==> src/rtl/bram_be_arbiter_pkg.sv <==
// Shared types and constants for the two-port byte-enable BRAM arbiter.
// Optional feature macro used by this block: BRAM_ARB_RR_EN.

package bram_arb_pkg;

  // Number of requesters sharing the RAM.
  localparam int NUM_PORTS = 32'd2;

  // Requester identity; also the encoding of the last-grant pointer.
  typedef enum logic {
    PORT_A = 1'b0,
    PORT_B = 1'b1
  } port_id_t;

  // The port that is not p; the preferred winner when p was granted last.
  function automatic port_id_t other_port(input port_id_t p);
    port_id_t o;
    case (p)
      PORT_A:  o = PORT_B;
      PORT_B:  o = PORT_A;
      default: o = PORT_A;
    endcase
    return o;
  endfunction

endpackage : bram_arb_pkg

==> src/rtl/bram_be_arbiter_if.sv <==
// One requester channel of the BRAM arbiter: a valid/ready request path
// (read or byte-enabled write) and a valid/ready read-response path.
// The client side uses the master modport, the arbiter the slave modport.

interface bram_be_arbiter_if #(
  parameter int ADDR_WIDTH = 32'd10,
  parameter int DATA_WIDTH = 32'd32
);

  localparam int BE_WIDTH = DATA_WIDTH / 32'd8;

  // Request channel
  logic                  req_valid;
  logic                  req_ready;
  logic                  req_we;
  logic [ADDR_WIDTH-1:0] req_addr;
  logic [DATA_WIDTH-1:0] req_data;
  logic [BE_WIDTH-1:0]   req_be;

  // Read-response channel
  logic                  resp_valid;
  logic                  resp_ready;
  logic [DATA_WIDTH-1:0] resp_data;

  modport master (
    output req_valid, req_we, req_addr, req_data, req_be, resp_ready,
    input  req_ready, resp_valid, resp_data
  );

  modport slave (
    input  req_valid, req_we, req_addr, req_data, req_be, resp_ready,
    output req_ready, resp_valid, resp_data
  );

endinterface : bram_be_arbiter_if

==> src/rtl/bram_be_arbiter_pick.sv <==
// Two-input grant selection for the BRAM arbiter.
// With BRAM_ARB_RR_EN defined, contention is resolved round-robin using a
// last-grant pointer that resets to port B (so A wins the first contest).
// Without it, port A always wins and no pointer register exists.
// Inputs are already qualified with request-valid, so any grant is a fire.

module bram_arb_pick
  import bram_arb_pkg::*;
(
`ifdef BRAM_ARB_RR_EN
  input  logic clk,
  input  logic rst_n,
`endif
  input  logic elig_a,
  input  logic elig_b,
  output logic grant_a,
  output logic grant_b
);

`ifdef BRAM_ARB_RR_EN

  port_id_t last_r;
  port_id_t pref_s;

  // Round-robin choice: an uncontested port wins outright, otherwise the
  // port that was not granted last.
  always_comb begin
    grant_a = 1'b0;
    grant_b = 1'b0;
    pref_s  = other_port(last_r);
    if (elig_a && elig_b) begin
      if (pref_s == PORT_A) begin
        grant_a = 1'b1;
      end else begin
        grant_b = 1'b1;
      end
    end else begin
      grant_a = elig_a;
      grant_b = elig_b;
    end
  end

  // Last-grant pointer; it only moves when a request actually fires.
  always_ff @(posedge clk or negedge rst_n) begin
    if (!rst_n) begin
      last_r <= PORT_B;
    end else if (grant_a) begin
      last_r <= PORT_A;
    end else if (grant_b) begin
      last_r <= PORT_B;
    end else begin
      last_r <= last_r;
    end
  end

`else

  // Fixed priority: A whenever eligible, B only when A is not.
  always_comb begin
    grant_a = 1'b0;
    grant_b = 1'b0;
    if (elig_a) begin
      grant_a = 1'b1;
    end else begin
      grant_b = elig_b;
    end
  end

`endif

endmodule : bram_arb_pick

==> src/rtl/bram_be_arbiter.sv <==
// Shares one single-port byte-enable block RAM between two requesters.
// - One RAM operation per cycle; RAM pins are a combinational mux of the
//   granted request.
// - Each port may have at most one read outstanding; a read's data is
//   captured from ram_do one cycle after the fire and presented on the
//   port's response channel from the following cycle.
// Optional feature: define BRAM_ARB_RR_EN for round-robin arbitration;
// the default build uses fixed priority with port A first.

module bram_be_arbiter
  import bram_arb_pkg::*;
#(
  parameter int ADDR_WIDTH = 32'd10,
  parameter int DATA_WIDTH = 32'd32,
  parameter int BE_WIDTH   = DATA_WIDTH / 32'd8
) (
  input  logic                  CLK,
  input  logic                  RESET_N,
  bram_be_arbiter_if.slave      a,
  bram_be_arbiter_if.slave      b,
  output logic [DATA_WIDTH-1:0] ram_di,
  output logic [ADDR_WIDTH-1:0] ram_addr,
  output logic [BE_WIDTH-1:0]   ram_be,
  output logic                  ram_we,
  output logic                  ram_re,
  input  logic [DATA_WIDTH-1:0] ram_do
);

  // A request as seen by the RAM-pin mux.
  typedef struct packed {
    logic                  we;
    logic [ADDR_WIDTH-1:0] addr;
    logic [DATA_WIDTH-1:0] data;
    logic [BE_WIDTH-1:0]   be;
  } req_t;

  req_t     req_a_s;
  req_t     req_b_s;
  req_t     sel_req_s;

  logic     elig_a_s;
  logic     elig_b_s;
  logic     grant_a_s;
  logic     grant_b_s;
  logic     grant_any_s;
  port_id_t grant_id_s;
  logic     rd_fire_a_s;
  logic     rd_fire_b_s;

  logic                  inflight_a_r;
  logic                  inflight_b_r;
  logic                  resp_valid_a_r;
  logic                  resp_valid_b_r;
  logic [DATA_WIDTH-1:0] resp_data_a_r;
  logic [DATA_WIDTH-1:0] resp_data_b_r;

  assign req_a_s = '{we: a.req_we, addr: a.req_addr, data: a.req_data, be: a.req_be};
  assign req_b_s = '{we: b.req_we, addr: b.req_addr, data: b.req_data, be: b.req_be};

  // Eligibility: writes whenever valid; reads only with no read in flight
  // and a response buffer that is empty or being drained this cycle.
  // Nothing is eligible while reset is asserted.
  always_comb begin
    elig_a_s = 1'b0;
    elig_b_s = 1'b0;
    if (RESET_N) begin
      elig_a_s = a.req_valid &&
                 (a.req_we || (!inflight_a_r && (!resp_valid_a_r || a.resp_ready)));
      elig_b_s = b.req_valid &&
                 (b.req_we || (!inflight_b_r && (!resp_valid_b_r || b.resp_ready)));
    end else begin
      elig_a_s = 1'b0;
      elig_b_s = 1'b0;
    end
  end

  bram_arb_pick u_pick (
`ifdef BRAM_ARB_RR_EN
    .clk     (CLK),
    .rst_n   (RESET_N),
`endif
    .elig_a  (elig_a_s),
    .elig_b  (elig_b_s),
    .grant_a (grant_a_s),
    .grant_b (grant_b_s)
  );

  assign a.req_ready = grant_a_s;
  assign b.req_ready = grant_b_s;

  // Reduce the two one-hot grants to "any grant" plus the winning port id.
  always_comb begin
    grant_any_s = grant_a_s || grant_b_s;
    grant_id_s  = PORT_A;
    if (grant_b_s) begin
      grant_id_s = PORT_B;
    end else begin
      grant_id_s = PORT_A;
    end
  end

  // Read fires per port feed the in-flight flags.
  always_comb begin
    rd_fire_a_s = grant_a_s && !req_a_s.we;
    rd_fire_b_s = grant_b_s && !req_b_s.we;
  end

  // RAM pin mux: the granted request drives the RAM; a read forces all
  // byte enables low, and with no grant the RAM sits idle.
  always_comb begin
    sel_req_s = '0;
    ram_di    = '0;
    ram_addr  = '0;
    ram_be    = '0;
    ram_we    = 1'b0;
    ram_re    = 1'b0;
    case (grant_id_s)
      PORT_A:  sel_req_s = req_a_s;
      PORT_B:  sel_req_s = req_b_s;
      default: sel_req_s = '0;
    endcase
    if (grant_any_s) begin
      ram_addr = sel_req_s.addr;
      ram_di   = sel_req_s.data;
      if (sel_req_s.we) begin
        ram_we = 1'b1;
        ram_be = sel_req_s.be;
      end else begin
        ram_re = 1'b1;
        ram_be = '0;
      end
    end else begin
      ram_we = 1'b0;
      ram_re = 1'b0;
    end
  end

  // In-flight flags: set the cycle after a read fires, i.e. exactly while
  // ram_do carries that read's data. Reset drops any outstanding read.
  always_ff @(posedge CLK or negedge RESET_N) begin
    if (!RESET_N) begin
      inflight_a_r <= 1'b0;
      inflight_b_r <= 1'b0;
    end else begin
      inflight_a_r <= rd_fire_a_s;
      inflight_b_r <= rd_fire_b_s;
    end
  end

  // Port A response buffer: capture ram_do while in flight, otherwise
  // clear on consumption; a capture wins over a same-cycle consume.
  always_ff @(posedge CLK or negedge RESET_N) begin
    if (!RESET_N) begin
      resp_valid_a_r <= 1'b0;
      resp_data_a_r  <= '0;
    end else if (inflight_a_r) begin
      resp_valid_a_r <= 1'b1;
      resp_data_a_r  <= ram_do;
    end else if (a.resp_ready) begin
      resp_valid_a_r <= 1'b0;
      resp_data_a_r  <= resp_data_a_r;
    end else begin
      resp_valid_a_r <= resp_valid_a_r;
      resp_data_a_r  <= resp_data_a_r;
    end
  end

  // Port B response buffer: same policy as port A.
  always_ff @(posedge CLK or negedge RESET_N) begin
    if (!RESET_N) begin
      resp_valid_b_r <= 1'b0;
      resp_data_b_r  <= '0;
    end else if (inflight_b_r) begin
      resp_valid_b_r <= 1'b1;
      resp_data_b_r  <= ram_do;
    end else if (b.resp_ready) begin
      resp_valid_b_r <= 1'b0;
      resp_data_b_r  <= resp_data_b_r;
    end else begin
      resp_valid_b_r <= resp_valid_b_r;
      resp_data_b_r  <= resp_data_b_r;
    end
  end

  assign a.resp_valid = resp_valid_a_r;
  assign a.resp_data  = resp_data_a_r;
  assign b.resp_valid = resp_valid_b_r;
  assign b.resp_data  = resp_data_b_r;

endmodule : bram_be_arbiter

==> src/flat_wrapper.sv <==
// flat-port wrapper written by rule: the top's interface ports become plain ports
module bram_be_arbiter_flat import bram_arb_pkg::*;
#(
  parameter int ADDR_WIDTH = 32'd10,
  parameter int DATA_WIDTH = 32'd32,
  parameter int BE_WIDTH   = DATA_WIDTH / 32'd8
)
  (CLK, RESET_N, ram_di, ram_addr, ram_be, ram_we, ram_re, ram_do, a_req_valid, a_req_we, a_req_addr, a_req_data, a_req_be, a_resp_ready, a_req_ready, a_resp_valid, a_resp_data, b_req_valid, b_req_we, b_req_addr, b_req_data, b_req_be, b_resp_ready, b_req_ready, b_resp_valid, b_resp_data);
  bram_be_arbiter_if #(.ADDR_WIDTH(ADDR_WIDTH), .DATA_WIDTH(DATA_WIDTH)) a_i ();
  bram_be_arbiter_if #(.ADDR_WIDTH(ADDR_WIDTH), .DATA_WIDTH(DATA_WIDTH)) b_i ();
  input  logic CLK;
  input  logic RESET_N;
  output logic [DATA_WIDTH-1:0] ram_di;
  output logic [ADDR_WIDTH-1:0] ram_addr;
  output logic [BE_WIDTH-1:0] ram_be;
  output logic ram_we;
  output logic ram_re;
  input  logic [DATA_WIDTH-1:0] ram_do;
  input wire logic [$bits(a_i.req_valid)-1:0] a_req_valid;
  input wire logic [$bits(a_i.req_we)-1:0] a_req_we;
  input wire logic [$bits(a_i.req_addr)-1:0] a_req_addr;
  input wire logic [$bits(a_i.req_data)-1:0] a_req_data;
  input wire logic [$bits(a_i.req_be)-1:0] a_req_be;
  input wire logic [$bits(a_i.resp_ready)-1:0] a_resp_ready;
  output wire logic [$bits(a_i.req_ready)-1:0] a_req_ready;
  output wire logic [$bits(a_i.resp_valid)-1:0] a_resp_valid;
  output wire logic [$bits(a_i.resp_data)-1:0] a_resp_data;
  input wire logic [$bits(b_i.req_valid)-1:0] b_req_valid;
  input wire logic [$bits(b_i.req_we)-1:0] b_req_we;
  input wire logic [$bits(b_i.req_addr)-1:0] b_req_addr;
  input wire logic [$bits(b_i.req_data)-1:0] b_req_data;
  input wire logic [$bits(b_i.req_be)-1:0] b_req_be;
  input wire logic [$bits(b_i.resp_ready)-1:0] b_resp_ready;
  output wire logic [$bits(b_i.req_ready)-1:0] b_req_ready;
  output wire logic [$bits(b_i.resp_valid)-1:0] b_resp_valid;
  output wire logic [$bits(b_i.resp_data)-1:0] b_resp_data;
  assign a_i.req_valid = a_req_valid;
  assign a_i.req_we = a_req_we;
  assign a_i.req_addr = a_req_addr;
  assign a_i.req_data = a_req_data;
  assign a_i.req_be = a_req_be;
  assign a_i.resp_ready = a_resp_ready;
  assign a_req_ready = a_i.req_ready;
  assign a_resp_valid = a_i.resp_valid;
  assign a_resp_data = a_i.resp_data;
  assign b_i.req_valid = b_req_valid;
  assign b_i.req_we = b_req_we;
  assign b_i.req_addr = b_req_addr;
  assign b_i.req_data = b_req_data;
  assign b_i.req_be = b_req_be;
  assign b_i.resp_ready = b_resp_ready;
  assign b_req_ready = b_i.req_ready;
  assign b_resp_valid = b_i.resp_valid;
  assign b_resp_data = b_i.resp_data;
  bram_be_arbiter #(.ADDR_WIDTH(ADDR_WIDTH), .DATA_WIDTH(DATA_WIDTH), .BE_WIDTH(BE_WIDTH)) u_core (.CLK(CLK), .RESET_N(RESET_N), .a(a_i), .b(b_i), .ram_di(ram_di), .ram_addr(ram_addr), .ram_be(ram_be), .ram_we(ram_we), .ram_re(ram_re), .ram_do(ram_do));
endmodule
==> config.mk <==
export PLATFORM = asap7
export DESIGN_NAME = bram_be_arbiter_flat
export DESIGN_NICKNAME = d
export VERILOG_FILES = /design/src/rtl/bram_be_arbiter_pkg.sv /design/src/rtl/bram_be_arbiter_if.sv /design/src/rtl/bram_be_arbiter_pick.sv /design/src/rtl/bram_be_arbiter.sv /design/src/flat_wrapper.sv
export SDC_FILE = /design/constraint.sdc
export NUM_CORES = 1
export LEC_CHECK = 0
export BUFFER_PORTS_ARGS = -buffer_cell BUFx4_ASAP7_75t_R
export CAP_MARGIN = 10
export CORE_UTILIZATION = 43
export CORNER = BC
export CTS_CLUSTER_SIZE = 24
export DETAILED_ROUTE_END_ITERATION = 8
export PLACE_DENSITY_LB_ADDON = 0.12
export SLEW_MARGIN = 20
export SYNTH_ARGS = -nofsm -noshare
export SYNTH_HDL_FRONTEND = slang
export SYNTH_SLANG_ARGS = --single-unit
==> constraint.sdc <==
# times in ps, capacitances in fF
create_clock -name CLK -period 150 [get_ports CLK]
set_input_delay 7.5 -clock CLK [delete_from_list [all_inputs] [get_ports CLK]]
set_output_delay 7.5 -clock CLK [all_outputs]
set_load 10 [all_outputs]
-- After elaboration in Yosys (flattened, before gate mapping)
Cells that the tools add are included.
- register bits: 68
- input bits: 132
- output and inout port bits: 116
- logic and storage cells: 44
- multiplexer cells: 18
- bitwise operators: 1
- reduce and logical (&&, ||, !) cells: 19
- operator list (cell ; count):
    47-bit case mux with 2 select lines ; 1
    32-bit two-way mux ; 1
    1-bit two-way mux ; 13
    10-bit two-way mux ; 1
    4-bit two-way mux ; 2
    1-bit logical AND ; 6
    1-bit zero test ; 6
    1-bit logical OR ; 5
    2-bit nonzero test ; 2
    1-bit NOT ; 1

-- Depth between registers and ports, before layout
- depth after elaboration: 12
- gate-level depth with buffers: 5
- gate-level depth less buffers: 3

-- Cells and area by module
Synthesis repeated with hierarchy kept, for this count alone.
- cells, all modules: 400
- area, all modules: 52.794 sq um
- modules (own cells, without submodules) (module ; times used ; cells each ; area an instance (sq um) ; sequential area each (sq um)):
    bram_be_arbiter ; 1 ; 397 ; 52.517 ; 25.777
    bram_arb_pick ; 1 ; 3 ; 0.277 ; 0.000

-- Least setup slack after synthesis
Ideal clock, no wire load.
- path kind: flip-flop to output port
- start point: reg u_core.inflight_a_r
- end point: out ram_be[0]
- arrival time: 173.8 ps
- required time: 142.5 ps
- path slack: -31.3 ps
- stages on the path, launching flop included: 6
- path buffers: 2
- path through: DFFASRHQNx1 > OA21x2 > BUFx4f > OAI21x1 > BUFx6f > AO32x1
- cells in the longest elaborated chain, start to end: 11
- elaborated cells on any way between the ends: 13
- classes of those cells: mux (7); bitwise (1); reduce/logical (5)
- ends and longest elaborated chain (item ; RTL line ; source):
    from (decl) ; bram_be_arbiter.sv:50 ; logic inflight_a_r;
    from (signal assigned) ; bram_be_arbiter.sv:145 ; inflight_a_r <= rd_fire_a_s;
    1-bit zero test (*) ; bram_be_arbiter.sv:68 ; (a.req_we || (!inflight_a_r && (!resp_valid_a_r || a.resp_ready)));
    1-bit logical AND (*) ; bram_be_arbiter.sv:68 ;
    1-bit logical OR (*) ; bram_be_arbiter.sv:68 ;
    1-bit logical AND (*) ; bram_be_arbiter.sv:67 ; elig_a_s = a.req_valid &&
    1-bit two-way mux (*) ; bram_be_arbiter.sv:66 ; if (RESET_N) begin
    1-bit two-way mux ; bram_be_arbiter_pick.sv:62 ; if (elig_a) begin
    1-bit two-way mux ; bram_be_arbiter.sv:95 ; if (grant_b_s) begin
    1-bit NOT ; bram_be_arbiter.sv:117 ; case (grant_id_s)
    47-bit case mux with 2 select lines ; bram_be_arbiter.sv:117 ;
    4-bit two-way mux ; bram_be_arbiter.sv:125 ; if (sel_req_s.we) begin
    4-bit two-way mux (*) ; bram_be_arbiter.sv:122 ; if (grant_any_s) begin
    to (decl) ; flat_wrapper.sv:15 ; output logic [BE_WIDTH-1:0] ram_be;
Mark *: on every way between the ends. The rest lies on a longest branch, timed or not.

-- Worst setup path in the final report
- start point: reg u_core.resp_valid_b_r, in the netlist u_core.b.resp_valid
- end point: out ram_di[19]
- cells in the longest elaborated chain, start to end: 11
- elaborated cells on any way between the ends: 12
- classes of those cells: mux (5); bitwise (1); reduce/logical (6)
- ends and longest elaborated chain (item ; RTL line ; source):
    from (decl) ; bram_be_arbiter.sv:53 ; logic resp_valid_b_r;
    from (signal assigned) ; bram_be_arbiter.sv:180 ; resp_valid_b_r <= resp_valid_b_r;
    1-bit zero test (*) ; bram_be_arbiter.sv:70 ; (b.req_we || (!inflight_b_r && (!resp_valid_b_r || b.resp_ready)));
    1-bit logical OR (*) ; bram_be_arbiter.sv:70 ;
    1-bit logical AND (*) ; bram_be_arbiter.sv:70 ;
    1-bit logical OR (*) ; bram_be_arbiter.sv:70 ;
    1-bit logical AND (*) ; bram_be_arbiter.sv:69 ; elig_b_s = b.req_valid &&
    1-bit two-way mux (*) ; bram_be_arbiter.sv:66 ;
    1-bit two-way mux (*) ; bram_be_arbiter_pick.sv:62 ;
    1-bit two-way mux ; bram_be_arbiter.sv:95 ;
    1-bit NOT ; bram_be_arbiter.sv:117 ;
    47-bit case mux with 2 select lines ; bram_be_arbiter.sv:117 ;
    32-bit two-way mux (*) ; bram_be_arbiter.sv:122 ;
    to (decl) ; flat_wrapper.sv:13 ; output logic [DATA_WIDTH-1:0] ram_di;
Marked as above.

==> metrics <==
status finished, violations left; failing checks negative setup slack; wire length on M3 872 µm; Nets 945; proportion of layout cells with a drive suffix above 1 0.661; Compound-Gate Fraction of Synth Area 0.358; chip width 13.8 µm; Worst Slack Setup Final -67.8 ps; largest net degree at the start of global routing 67; gr usage total 0.120; Post-DRT Antenna Nets 0; later-pin clock latency in the skew report 46 ps; total power 3.03 mW; I/O pin cnt 248; Setup-failing EPs final 70; DR WL/cell 2.08 µm; Die Area 190 µm²; Routability Congestion 0.601; total gr overflow 0; final wirelength 1880 µm; Vias/cell 6.30; Pins Over Slew Limit 0; Pre-Repair DR Iteration Count 4; CTS tree built; CP endpoint kind output pin; DP HPWL 1340 µm; HP Class input port to register; worst slack at placement -19.5 ps; Crit Path Category register to output pin; CP Data Arrival Time 210 ps; most frequent cells in the layout BUFx4 (207), BUFx2 (85), INVx1 (71), DFFASRHQNx1 (68), TIEHIx1 (68); H-Tree Depth 3; maximum clock insertion buffer count 2; RSZ-0062 raised after global routing true; relative slew slack 0.453; register clock-pin slew on the reported worst setup and hold paths 17 ps; measured slew at the worst slew-check pin 175 ps; ANT cells 0; synthesized area 59.7 µm²; Final min period 218 ps; YS warnings 1; Placement Rows 43; Final Hold Fails 0; most common cell after layout, fill and taps aside BUFx4; placed cell areas 89.8 µm²; maximum vdd ir drop 9680 µV; synth-to-layout area growth 71.9%; fmax 4590 MHz; XOR/XNOR Fraction of Synth Area 0; pwr/cell area 29600 nW/µm²; post-synthesis cell type count 16; sum of negative setup slack -3217 ps; area of the multi-input gates 27.7 µm²; final non-filler cell area 103 µm²; Clock Skew 2.33 ps; adder-cell share of the synthesized area 0; IO Port Bufs 247; worst endpoint required time 143 ps; wire length of the first global-routing pass 2910 µm; cell count after synthesis 407; Initial DRC Count 63; die height 13.8 µm; M2 WL 590 µm; DRC errors left 0; clk sink count 68; number of global-route vias before repair 5594; CP startpoint kind register; Max Fanout on Critical Path 5; Core ar. 136 µm²; sequential share of the synthesized area 0.432; Period Utilization, post-route 1.45; Vias 5695; max-cap violations 0; combinational family with the most area after synthesis compound AO/OA/AOI/OAI gates; mean area per synthesized cell 0.147 µm²; register area 25.8 µm²; Initial Util 0.439; post-synthesis register bit count 68; Clock Tree Root BUFx4; M4 Wirelength 265 µm; CTS Buf Count 9; FILL cells 660; Static Leak 60.7 nW; post-synthesis simple-gate area fraction 0.104
registers in the layout (all words and copies together) (netlist names):
register	flops
u_core.inflight_b_r	1
u_core.b.resp_data	32
u_core.a.resp_valid	1
u_core.b.resp_valid	1
u_core.a.resp_data	32
u_core.inflight_a_r	1
timing repair:
action / 4_1_cts / 5_1_grt
hold endpoints to repair: 69 / 10
setup buffers: 4 / 1
resized for setup: 130 / 8
gates cloned: 8 / 1
setup endpoints to repair: 114 / 115
pin swaps: 23 / 6
hold buffers: 75 / 8
synth_stat cells:
| library cell | number | share of area |
|---|---|---|
| INVx1 | 73 | 0.053 |
| DFFASRHQNx1 | 68 | 0.43 |
| AND3x1 | 4 | 0.0059 |
| OAI21x1 | 1 | 0.0020 |
| BUFx3 | 1 | 0.0015 |
| AO21x1 | 66 | 0.097 |
| OA21x2 | 2 | 0.0034 |
| BUFx2 | 25 | 0.031 |
| TIEHIx1 | 1 | 0.00073 |
| BUFx6f | 1 | 0.0024 |
| AND2x2 | 66 | 0.097 |
| BUFx4f | 9 | 0.018 |
| OA211x2 | 43 | 0.084 |
| AND4x1 | 1 | 0.0017 |
| AO31x2 | 42 | 0.16 |
| AO32x1 | 4 | 0.0078 |
power breakdown:
part	switching, mW	total (mW)	internal (mW)
sequential	0.0402	0.778	0.737
combinational	0.998	1.76	0.766
clock	0.246	0.491	0.245
total	1.28	3.03	1.75
logic make-up after synthesis:
logic type	Yosys count
AOI/OAI and AO/OA	158
buffers and inverters	109
and+or+nand+nor	71
DFF	68
other	1
critical path, cell delays in order (launching register included):
cell and delay (ps):
DFFASRHQNx1 44, OA21x2 20, OA211x2 29, BUFx6f 19, BUFx6f 16, AO31x2 16, BUFx6f 16
final timing paths:
path / start / end / slack, ps / cells after the start
setup / recovery: u_core.b.resp_valid / ram_di[19] / -68 / 6
hold / removal: ram_do[12] / u_core.a.resp_data[12] / 2 / 4
setup reg to reg: u_core.a.resp_valid / u_core.inflight_b_r / -5 / 5
hold reg to reg: u_core.a.resp_data[13] / u_core.a.resp_data[13] / 58 / 3
max in group asynchronous: RESET_N / u_core.b.resp_data[28] / 91 / 3
min in group asynchronous: RESET_N / u_core.inflight_a_r / 9 / 5
final cells by class:
type                            count  area share
Clock inverter                      3     0.00227
Tap cell                           86      0.0244
Tie cell                           68      0.0290
Inverter                           73      0.0315
Sequential cell                    68       0.251
Timing Repair Buffer              364       0.377
Multi-Input combinational cell    229       0.270
Clock buffer                       13      0.0143
metal layers:
metal,global-route usage,part of all wire,up-vias
M5,0.0607,0.080,2
M1,-,-,2115
M2,0.234,0.31,2920
M4,0.0708,0.14,180
M3,0.227,0.46,478
M7,0,0,-
M6,0,0,0
stage by stage:
step	util	std cells	hold WS (ps)
floorplan	-	474	-9.40
global placement	0.660	792	21.6
detailed placement	0.660	792	21.5
CTS	0.747	895	0.0373
global route	0.754	904	0.0207
finish	0.754	904	1.69
Note: power is estimated with default switching activity, not from simulation.
